### src/rtl/pwm_ramp_sequencer.sv
// Motor start/stop sequencer: turns switch pulses into a saturating duty target
// and slews the applied duty toward the current goal one code per tick.
module pwm_ramp_sequencer #(
  parameter int unsigned MAX_DUTY     = 10,
  parameter int unsigned DEFAULT_DUTY = 5,
  parameter int unsigned RAMP_DIV     = 5000000
) (
  input  logic       clk,
  input  logic       rst_n,
  input  logic       swt_increase,
  input  logic       swt_decrease,
  input  logic       swt_start_stop,
  output logic [3:0] duty_target,
  output logic [3:0] duty_cycle,
  output logic       motor_enable,
  output logic       ramping,
  output logic [1:0] state
);

  localparam int unsigned DUTY_W = 4;
  localparam int unsigned CNT_W  = $clog2(RAMP_DIV);

  localparam logic [CNT_W-1:0]  CNT_LAST = CNT_W'(RAMP_DIV - 1);
  localparam logic [DUTY_W-1:0] DUTY_MAX = DUTY_W'(MAX_DUTY);
  localparam logic [DUTY_W-1:0] DUTY_DEF = DUTY_W'(DEFAULT_DUTY);

  typedef enum logic [1:0] {
    ST_STOPPED   = 2'b00,
    ST_RAMP_UP   = 2'b01,
    ST_RUNNING   = 2'b10,
    ST_RAMP_DOWN = 2'b11
  } state_e;

  state_e            state_q, state_d;
  logic [DUTY_W-1:0] target_q, target_d;
  logic [DUTY_W-1:0] duty_q, duty_d;
  logic [CNT_W-1:0]  cnt_q, cnt_d;
  logic [DUTY_W-1:0] goal_c;
  logic              motor_enable_c;
  logic              ramping_c;

  // State register
  always_ff @(posedge clk or negedge rst_n) begin
    if (!rst_n) begin
      state_q <= ST_STOPPED;
    end else begin
      state_q <= state_d;
    end
  end

  // Next state: start_stop wins over completion checks
  always_comb begin
    state_d = state_q;
    unique case (state_q)
      ST_STOPPED: begin
        if (swt_start_stop) state_d = ST_RAMP_UP;
      end
      ST_RAMP_UP: begin
        if (swt_start_stop)          state_d = ST_RAMP_DOWN;
        else if (duty_q == target_q) state_d = ST_RUNNING;
      end
      ST_RUNNING: begin
        if (swt_start_stop) state_d = ST_RAMP_DOWN;
      end
      ST_RAMP_DOWN: begin
        if (swt_start_stop)     state_d = ST_RAMP_UP;
        else if (duty_q == '0)  state_d = ST_STOPPED;
      end
      default: state_d = ST_STOPPED;
    endcase
  end

  // State-decoded outputs
  always_comb begin
    goal_c         = '0;
    motor_enable_c = 1'b0;
    if (state_q == ST_RAMP_UP || state_q == ST_RUNNING) begin
      goal_c = target_q;
    end
    if (state_q != ST_STOPPED) begin
      motor_enable_c = 1'b1;
    end
    ramping_c = (duty_q != goal_c);
  end

  // Target saturation and tick-paced slewing; a state change restarts the tick
  always_comb begin
    target_d = target_q;
    cnt_d    = cnt_q + CNT_W'(1);
    duty_d   = duty_q;

    if (swt_increase && !swt_decrease && target_q < DUTY_MAX) begin
      target_d = target_q + DUTY_W'(1);
    end else if (swt_decrease && !swt_increase && target_q != '0) begin
      target_d = target_q - DUTY_W'(1);
    end

    if (state_d != state_q || duty_q == goal_c) begin
      cnt_d = '0;
    end else if (cnt_q == CNT_LAST) begin
      cnt_d  = '0;
      duty_d = (duty_q < goal_c) ? duty_q + DUTY_W'(1) : duty_q - DUTY_W'(1);
    end
  end

  always_ff @(posedge clk or negedge rst_n) begin
    if (!rst_n) begin
      target_q <= DUTY_DEF;
      duty_q   <= '0;
      cnt_q    <= '0;
    end else begin
      target_q <= target_d;
      duty_q   <= duty_d;
      cnt_q    <= cnt_d;
    end
  end

  assign duty_target  = target_q;
  assign duty_cycle   = duty_q;
  assign motor_enable = motor_enable_c;
  assign ramping      = ramping_c;
  assign state        = state_q;

endmodule
### config.mk
export PLATFORM = asap7
export DESIGN_NAME = pwm_ramp_sequencer
export DESIGN_NICKNAME = d
export VERILOG_FILES = /design/src/rtl/pwm_ramp_sequencer.sv
export SDC_FILE = /design/constraint.sdc
export NUM_CORES = 1
export LEC_CHECK = 0
export BUFFER_PORTS_ARGS = -buffer_cell BUFx2_ASAP7_75t_R
export CORE_MARGIN = 0.5
export CORE_UTILIZATION = 54
export CORNER = WC
export DETAILED_ROUTE_END_ITERATION = 8
export PLACE_DENSITY = 0.86
export SYNTH_ARGS = -nofsm -noshare
export SYNTH_HDL_FRONTEND = slang
export SYNTH_SLANG_ARGS = --single-unit
### constraint.sdc
# times in ps, capacitances in fF
create_clock -name clk -period 520 [get_ports clk]
set_clock_uncertainty 15 [all_clocks]
set_input_delay 52 -clock clk [delete_from_list [all_inputs] [get_ports clk]]
set_output_delay 52 -clock clk [all_outputs]
set_load 0.5 [all_outputs]
==> results.py, run 1 <==
metrics = {
    "sta": {
        "post-route-period-util_pct": 102.4,
        "setup_slack_ps": -12.25,
        "slew_headroom_pct": 30.71,
        "report.final.slew_viol_count": 0,
        "max_freq_mhz": 1879,
        "worstMarginPinSlew_ps": 221.7,
        "rsz0062_at_grt": "yes",
        "setup-violations-final": 4,
        "hold_viol_final": 0,
        "period_minus_slack_ps": 532.3,
    },
    "global_routing": {
        "grt_use_total_pct": 10.02,
        "grt_max_degree": 34,
        "grt-ovfl-total": 0,
        "grt_pass1_vias": 1995,
        "grt_pass1_wl_um": 865,
    },
    "yosys": {
        "synth_compound_area_share_pct": 11.88,
        "synthSimpleGateAreaFrac_pct": 28.12,
        "syn_area_per_cell_um2": 0.1433,
        "synth_comb_area_leader": "simple AND/OR/NAND/NOR gates",
        "yosys.area_share.xor_xnor_pct": 8.922,
        "async_reset_ff_share_pct": 100.0,
        "synthCells": 203,
        "synth-adder-area-share_pct": 2.105,
        "synth_area_um2": 29.09,
        "synth_area_leaders": "DFFASRHQNx1, AND3x1, NAND2x1",
        "yosysTopAreaCell": "DFFASRHQNx1",
        "yosys_warnings": 1,
        "ys_types": 33,
        "synth-main-ff-cell": "DFFASRHQNx1",
        "ys_seq_area_share_pct": 43.01,
        "ys_ff_latch": 33,
        "synth_top_area_share_pct": 43.01,
    },
    "place": {
        "dp_slack_ps": -17.85,
        "routabilityCongestion": 0.5519,
        "portBuffers": 16,
        "dpl.hpwl_um": 394.4,
    },
    "cts": {
        "h-tree-depth": 2,
        "cts-root-buf": "BUFx2",
        "cts_tree": "built",
        "clkTransAtPathRegs_ps": 43,
        "cts_sinks": 33,
        "clock_latency_ps": 74,
        "numCtsBuffers": 5,
        "cts_buffer_depth": 2,
    },
    "floorplanning": {
        "dieArea_um2": 69.54,
        "die_w_um": 8.339,
        "initial_core_util_pct": 54.73,
        "rows": 27,
        "io_pins": 17,
        "coreArea_um2": 53.14,
        "die_h_um": 8.339,
    },
    "status": {
        "outcome": "finished with violations",
        "violations": "setup timing",
    },
    "routing": {
        "top_layer": "M5",
        "wl_per_cell_um": 1.450,
        "vias_per_cell": 6.079,
        "ant_nets": 0,
        "wl_m3_um": 262,
        "dr.pass1.iters": 3,
        "vias": 2146,
        "route.detailed.drc": 0,
        "m2Wirelength_um": 178,
        "drt_iter0_drc": 33,
        "m4_length_um": 56,
        "routed_wl_um": 512,
    },
    "finish": {
        "nFillCells": 275,
        "antenna_cells": 0,
        "final_common_cell": "BUFx2",
        "final_nets": 308,
        "drive_above_1_share_pct": 43.48,
        "final_core_util_pct": 70.10,
        "area_growth_pct": 28.07,
        "most-common-layout-cells": "BUFx2, DFFASRHQNx1, TIEHIx1",
    },
    "pwr": {
        "power_mw": 0.1845,
        "p_leak_nw": 411.2,
        "powerDensity_mw_per_mm2": 4952,
        "ir_drop_v": 0.001438,
    },
    "critical_path": {
        "arrival_ps": 564,
        "cp_max_fo": 4,
        "critPathRequiredTime_ps": 552,
        "critPathCaptureType": "flop",
        "crit_type": "reg2reg",
        "crit_path_start_kind": "flop",
        "reg2reg_depth": 7,
    },
    "hold_path": {
        "min_path_type": "in2async",
    },
    "run": {
        "cap_violations": 0,
    },
}
where the power goes:
part           switching, mW  total [mW]  internal [mW]
logic                 0.0447      0.0999         0.0549
registers            0.00488      0.0530         0.0481
clock network         0.0175      0.0315         0.0140
total                 0.0671       0.184          0.117
path summary, 6_finish.rpt:
check,startpoint,to,slack [ps]
worst max-delay path,cnt_q[4],cnt_q[22],-12
worst min-delay path,rst_n,cnt_q[21],16
worst max register to register,cnt_q[4],cnt_q[22],-12
worst min register to register,cnt_q[20],cnt_q[20],96
max in group asynchronous,rst_n,duty_target[2],368
min in group clk,swt_start_stop,state[0],20
repair_timing:
item / CTS / global route
pin swaps: 8 / 3
endpoints found under the hold margin: 26 / 0
gates resized for setup: 3 / 2
setup buffers: 6 / 2
gates cloned: 0 / 0
hold buffers: 2 / 0
setup endpoints to repair: 7 / 9
critical path, cell delays in order, from the launching register on:
cell	delay (ps)
DFFASRHQNx1	98
OR5x2	92
OR4x2	71
OR3x2	57
OR3x1	58
OR3x1	59
XNOR2x1	23
AND2x4	30
flip-flops by register name, indices dropped and copies added, names as in the netlist:
name / count
cnt_q: 23
duty_cycle: 4
duty_target: 4
state: 2
per-layer routing:
| layer | GRT usage (%) | vias up |
|---|---|---|
| M2 | 23.09 | 1145 |
| M5 | 3.109 | 0 |
| M6 | 0 | 0 |
| M4 | 2.368 | 19 |
| M7 | 0 | - |
| M3 | 20.37 | 148 |
| M1 | - | 834 |
cells in the mapped netlist, types with 3 or more instances:
library cell	count
XNOR2x2	8
AND4x1	6
INVx1	20
AO21x1	5
OR2x4	3
OA21x2	10
NOR2x1	6
AND3x1	18
NAND2x1	18
OR3x1	13
BUFx2	10
FAx1	3
OR2x2	3
OAI21x1	5
DFFASRHQNx1	33
AND2x2	10
OA211x2	4
XOR2x2	6
through the flow:
stage          cell area [µm²]  cells  hold slack, ps  setup TNS [ps]
2_1_floorplan            30.71    235          -5.842          -175.1
3_3_place_gp             35.84    337           80.15          -26.51
3_5_place_dp             35.84    337           80.39          -56.62
4_1_cts                  37.03    351           18.56          -25.46
5_1_grt                  37.25    353           17.14          -72.53
6_report                 37.25    353           15.85          -25.09
kinds of logic (layout without fill, tap and decap cells):
| logic type | count (synthesis) | after routing |
|---|---|---|
| AO/OA/AOI/OAI | 31 | 31 |
| XOR/XNOR | 16 | 16 |
| adder cells (fa/ha/maj) | 3 | 3 |
| buffers and inverters | 31 | 95 |
| flip-flops | 33 | 33 |
| other | 1 | 33 |
| AND/OR/NAND/NOR | 88 | 88 |
layout make-up:
class,count,area (µm²),share of cell area (%)
clock buffers,6,0.5686,1.526
inverters,20,0.9040,2.427
multi-input cells,138,15.03,40.35
flip-flops and latches,33,12.51,33.58
well taps,54,1.575,4.227
tie cells,33,1.443,3.875
repair buffers,69,5.220,14.01
Power figures use the tool's default switching activity.
==> inputs of run 2 (changes only) <==
--- a/config.mk
+++ b/config.mk
@@ -7,10 +7,10 @@
 export LEC_CHECK = 0
 export BUFFER_PORTS_ARGS = -buffer_cell BUFx2_ASAP7_75t_R
 export CORE_MARGIN = 0.5
-export CORE_UTILIZATION = 54
+export CORE_UTILIZATION = 60
 export CORNER = WC
 export DETAILED_ROUTE_END_ITERATION = 8
-export PLACE_DENSITY = 0.86
+export PLACE_DENSITY = 0.9
 export SYNTH_ARGS = -nofsm -noshare
 export SYNTH_HDL_FRONTEND = slang
 export SYNTH_SLANG_ARGS = --single-unit
==> constraint.sdc (replaced) <==
# times in ps, capacitances in fF
create_clock -name clk -period 532 [get_ports clk]
set_clock_uncertainty 15 [all_clocks]
set_input_delay 53.2 -clock clk [delete_from_list [all_inputs] [get_ports clk]]
set_output_delay 53.2 -clock clk [all_outputs]
set_load 0.5 [all_outputs]
==> run 2 against run 1 <==
Effect of this change:
- the run still ends with setup timing unresolved
- clock-buffer cell count unchanged
- highest routed layer unchanged
- clock power increased by 11%
- critical path depth increased by 3
- first-iteration DRC count increased by 39%
- non-clock buffer count decreased by 5
- setup slack improved by 4.4 ps
- via count increased by 1.4%
- sequential power about the same
==> results.py, run 2 (synthesized netlist as in run 1, its figures left out) <==
metrics = {
    "routing": {
        "wl_per_cell_um": 1.529,
        "vias_per_cell": 6.286,
        "drt_iter0_drc": 46,
        "routed_wl_um": 529,
        "ant_nets": 0,
        "route.detailed.drc": 0,
        "vias": 2175,
        "dr.pass1.iters": 4,
    },
    "place": {
        "portBuffers": 16,
        "dp_cells": 325,
        "dpl.hpwl_um": 369.7,
        "dpl_cell_area_um2": 35.02,
        "routabilityCongestion": 0.5262,
    },
    "critical_path": {
        "crit_type": "reg2reg",
        "arrival_ps": 577,
        "critPathRequiredTime_ps": 569,
        "crit_path_start_kind": "flop",
        "cp_max_fo": 3,
        "critPathCaptureType": "flop",
        "reg2reg_depth": 10,
    },
    "global_routing": {
        "grt_pass1_wl_um": 876,
        "grt-ovfl-total": 0,
        "grt_max_degree": 34,
        "grt_pass1_vias": 2057,
        "grt_use_total_pct": 11.52,
    },
    "floorplanning": {
        "rows": 25,
        "die_h_um": 7.962,
        "io_pins": 17,
        "dieArea_um2": 63.39,
        "die_w_um": 7.962,
        "coreArea_um2": 46.66,
        "initial_core_util_pct": 62.34,
    },
    "pwr": {
        "ir_drop_v": 0.001516,
        "p_clk_share_pct": 18.3,
        "p_sw_share_pct": 37.70,
        "powerDensity_mw_per_mm2": 5158,
        "p_leak_nw": 404.1,
        "intPower_mw": 0.1183,
        "seqPwrFrac_pct": 27.8,
        "p_comb_share_pct": 53.9,
        "netSwitchingPower_mw": 0.07181,
    },
    "finish": {
        "area_growth_pct": 26.97,
        "antenna_cells": 0,
        "regMostFlops": "cnt_q",
        "final_common_cell": "BUFx2",
        "final_core_util_pct": 79.16,
        "drive_above_1_share_pct": 42.91,
        "fin_cells": 346,
        "largest_reg_flops": 23,
        "most-common-layout-cells": "BUFx2, DFFASRHQNx1, TIEHIx1",
        "final_cell_area_um2": 36.93,
        "final_nets": 303,
    },
    "sta": {
        "whs_ps": 17.26,
        "rsz0062_at_grt": "yes",
        "setup_slack_ps": -7.820,
        "period_minus_slack_ps": 539.8,
        "max_freq_mhz": 1852,
        "worstMarginPinSlew_ps": 222.0,
        "setup-tns-final_ps": -18.65,
        "report.final.slew_viol_count": 0,
        "setup-violations-final": 4,
        "post-route-period-util_pct": 101.5,
        "slew_headroom_pct": 30.63,
        "hold_viol_final": 0,
    },
    "cts": {
        "cts_tree": "built",
        "clock_latency_ps": 78,
        "clkTransAtPathRegs_ps": 51,
        "cts-root-buf": "BUFx2",
        "cts_buffer_depth": 2,
        "numCtsBuffers": 5,
        "cts_sinks": 33,
        "h-tree-depth": 2,
    },
    "run": {
        "cap_violations": 0,
    },
    "status": {
        "violations": "setup timing",
        "outcome": "finished with violations",
    },
    "hold_path": {
        "min_path_type": "in2reg",
        "hold_path_depth": 3,
    },
}
-- run 2: changes by cell type in the layout (fill, tap and decap cells not counted), sizes merged --
cell	previous run	this run
BUF	75	70
INV	20	22
-- run 2: final cells by class --
cell class	count	area, µm²
inverters	20	0.9185
tie cells	33	1.443
flip-flops and latches	33	12.51
clock buffers	6	0.5686
repair buffers	64	4.855
multi-input cells	138	15.03
clock inverters	2	0.1458
well taps	50	1.458
fillers	216	9.725
-- run 2: what timing repair did --
item	in CTS	in global routing
gates resized for setup	5	4
setup endpoints to repair	7	9
pin swaps	6	11
gates cloned	0	0
endpoints found under the hold margin	33	0
setup buffers	6	5
hold buffers	2	0
-- run 2: worst paths after layout --
kind	startpoint	endpoint	slack (ps)
worst max-delay path	duty_target[2]	duty_target[3]	-8
worst min-delay path	swt_start_stop	state[0]	17
worst max register to register	duty_target[2]	duty_target[3]	-8
worst min register to register	cnt_q[12]	cnt_q[12]	93
max in group asynchronous	rst_n	duty_target[2]	382
min in group asynchronous	rst_n	duty_target[3]	19
-- run 2: metrics by stage --
| step | total power, mW | worst slack, ps |
|---|---|---|
| 2_1_floorplan | 0.1255 | -42.82 |
| 5_1_grt | 0.1965 | -18.07 |
| 6_report | 0.1905 | -7.820 |
| 3_3_place_gp | 0.1408 | 8.690 |
| 3_5_place_dp | 0.1433 | -6.496 |
| 4_1_cts | 0.1846 | -6.584 |
-- run 2: power by group through the flow --
stage	logic [mW]	clock network (mW)	registers, mW
global route	0.106	0.0370	0.0534
detailed placement	0.0884	0	0.0548
finish	0.103	0.0349	0.0529
global placement	0.0862	0	0.0546
floorplan	0.0733	0	0.0522
CTS	0.0966	0.0351	0.0528
-- run 2: critical path, stage by stage (launching register included) --
cell	delay (ps)
DFFASRHQNx1	108
BUFx3	43
INVx2	13
OA21x2	35
OR3x1	58
FAx1	46
INVx1	31
FAx1	49
NOR2x1	28
AO21x1	41
XNOR2x2	44
-- run 2: per-layer routing --
| metal | vias up | GRT usage (%) | wire (µm) |
|---|---|---|---|
| M1 | 827 | - | - |
| M2 | 1155 | 25.97 | 180 |
| M3 | 170 | 23.63 | 279 |
| M4 | 23 | 3.315 | 57 |
| M5 | 0 | 3.398 | 13 |
| M6 | 0 | 0 | 0 |
| M7 | - | 0 | 0 |
==> inputs of run 3 (changes only) <==
--- a/config.mk
+++ b/config.mk
@@ -14,3 +14,4 @@
 export SYNTH_ARGS = -nofsm -noshare
 export SYNTH_HDL_FRONTEND = slang
 export SYNTH_SLANG_ARGS = --single-unit
+export TNS_END_PERCENT = 1
==> run 3 against run 2 <==
Effect of this change:
- the flow still finishes with violations (setup timing)
- sequential share of layout area increased by 0.74 points
- wire length is 9.8% lower
- global-route usage is 1.1 points lower
- utilization fell by 1.7 points
- die area did not move
- sequential cell count is the same
- cell count shrank 3.2%
- critical path depth shrank 3
- largest power group unchanged
- highest routed layer unchanged
==> results.py, run 3 (synthesized netlist as in run 1, its figures left out) <==
metrics = {
    "status": {
        "outcome": "finished with violations",
        "violations": "setup timing",
    },
    "floorplanning": {
        "die_h_um": 7.962,
        "dieArea_um2": 63.39,
        "initial_core_util_pct": 62.34,
        "rows": 25,
        "die_w_um": 7.962,
        "io_pins": 17,
        "coreArea_um2": 46.66,
    },
    "place": {
        "dp_slack_ps": -1.463,
        "routabilityCongestion": 0.5348,
        "portBuffers": 16,
        "dpl_cell_area_um2": 34.92,
        "dpl.hpwl_um": 367.1,
        "dp_cells": 325,
    },
    "global_routing": {
        "grt_max_degree": 34,
        "grt_pass1_vias": 1897,
        "grt_most_used_layer": "M2",
        "grt_use_total_pct": 10.43,
        "m4_usage_pct": 2.831,
        "grt-ovfl-total": 0,
        "grt_pass1_wl_um": 783,
        "grt_util_m3_pct": 21.17,
        "grtUsagem2_pct": 23.93,
    },
    "sta": {
        "slew_headroom_pct": 32.17,
        "rsz0062_at_grt": "yes",
        "setup_slack_ps": -3.358,
        "hold_viol_final": 0,
        "setup-violations-final": 1,
        "period_minus_slack_ps": 535.4,
        "max_freq_mhz": 1868,
        "report.final.slew_viol_count": 0,
        "post-route-period-util_pct": 100.6,
        "setup-tns-final_ps": -3.358,
        "worstMarginPinSlew_ps": 217.0,
        "whs_ps": 12.61,
    },
    "pwr": {
        "p_leak_nw": 388.9,
        "ir_drop_v": 0.001582,
        "powerDensity_mw_per_mm2": 5128,
        "power_mw": 0.1854,
    },
    "routing": {
        "route.detailed.drc": 0,
        "wl_per_cell_um": 1.424,
        "routed_wl_um": 477,
        "ant_nets": 0,
        "vias_per_cell": 6.200,
        "drt_iter0_drc": 33,
        "dr.pass1.iters": 3,
        "vias": 2077,
    },
    "finish": {
        "final_core_util_pct": 77.47,
        "final_cell_area_um2": 36.14,
        "regMostFlops": "cnt_q",
        "final_common_cell": "BUFx2",
        "area_growth_pct": 24.26,
        "most-common-layout-cells": "BUFx2, DFFASRHQNx1, TIEHIx1",
        "final_nets": 292,
        "largest_reg_flops": 23,
        "fin_cells": 335,
        "antenna_cells": 0,
        "drive_above_1_share_pct": 40.00,
    },
    "cts": {
        "cts-root-buf": "BUFx2",
        "clock_latency_ps": 77,
        "cts_buffer_depth": 2,
        "numCtsBuffers": 5,
        "clkTransAtPathRegs_ps": 49,
        "cts_sinks": 33,
        "postCtsSetupBuffers": 0,
        "cts_tree": "built",
        "h-tree-depth": 2,
    },
    "critical_path": {
        "reg2reg_to": "cnt_q[22]",
        "worstPathCellList": "OR5x2 -> OR4x2 -> OR3x2 -> OR3x1 -> OR3x1 -> XNOR2x1 -> AND2x4",
        "slowest_stage": "DFFASRHQNx1",
        "cp_max_fo": 4,
        "critPathCaptureType": "flop",
        "crit_path_start_kind": "flop",
        "crit_type": "reg2reg",
        "critPathRequiredTime_ps": 568,
        "arrival_ps": 571,
        "slowest_delay_ps": 101,
        "r2r-start": "cnt_q[0]",
        "regToRegSetupSlack_ps": -3,
        "crit_top_cell": "OR3x1",
        "reg2reg_depth": 7,
    },
    "hold_path": {
        "min_path_type": "in2async",
    },
    "run": {
        "cap_violations": 0,
    },
}
## run 3: cell types whose count changed in the layout (fill, tap and decap cells not counted), moves of 2 or more
cell / before / now
BUFx2: 60 / 51
INVx1: 17 / 20
INVx2: 3 / 0
BUFx8: 0 / 2
INVx3: 2 / 0
## run 3: how the worst max path moves through the flow
stage	from	end	slack, ps	cells past startpoint
2_1_floorplan	cnt_q[1]	cnt_q[22]	-43	7
3_3_place_gp	state[1]	duty_cycle[2]	5	8
3_5_place_dp	duty_cycle[3]	duty_cycle[2]	-1	9
4_1_cts	cnt_q[4]	cnt_q[16]	-4	7
5_1_grt	cnt_q[0]	cnt_q[22]	-14	7
6_report	cnt_q[0]	cnt_q[22]	-3	7
## run 3: repair_timing
action,4_1_cts,5_1_grt
setup endpoints to repair,4,9
hold endpoints to repair,33,0
pin swaps,2,7
gates resized for setup,4,4
hold buffers,2,0
## run 3: layer usage
layer / routed length (µm) / vias up
M7: 0 / -
M6: 0 / 0
M5: 11 / 0
M4: 51 / 14
M3: 248 / 141
M2: 165 / 1118
M1: - / 804
## run 3: critical path, delay by kind of cell (launching register included)
kind             cells  cell delay [ps]
XOR/XNOR             1               23
flip-flops           1              101
AND/OR/NAND/NOR      6              371
## run 3: cell type report
type / instances / area [µm²]
flip-flops and latches: 33 / 12.51
clock buffers: 8 / 0.9185
well taps: 50 / 1.458
multi-input cells: 138 / 14.97
tie cells: 33 / 1.443
fillers: 219 / 10.51
inverters: 20 / 0.8748
repair buffers: 53 / 3.966
## run 3: report_power, final
part | leakage, nW | switching [mW] | internal [mW]
registers | 68.9 | 0.00607 | 0.0470
clock network | 15.6 | 0.0183 | 0.0235
logic | 304 | 0.0405 | 0.0496
total | 389 | 0.0649 | 0.120
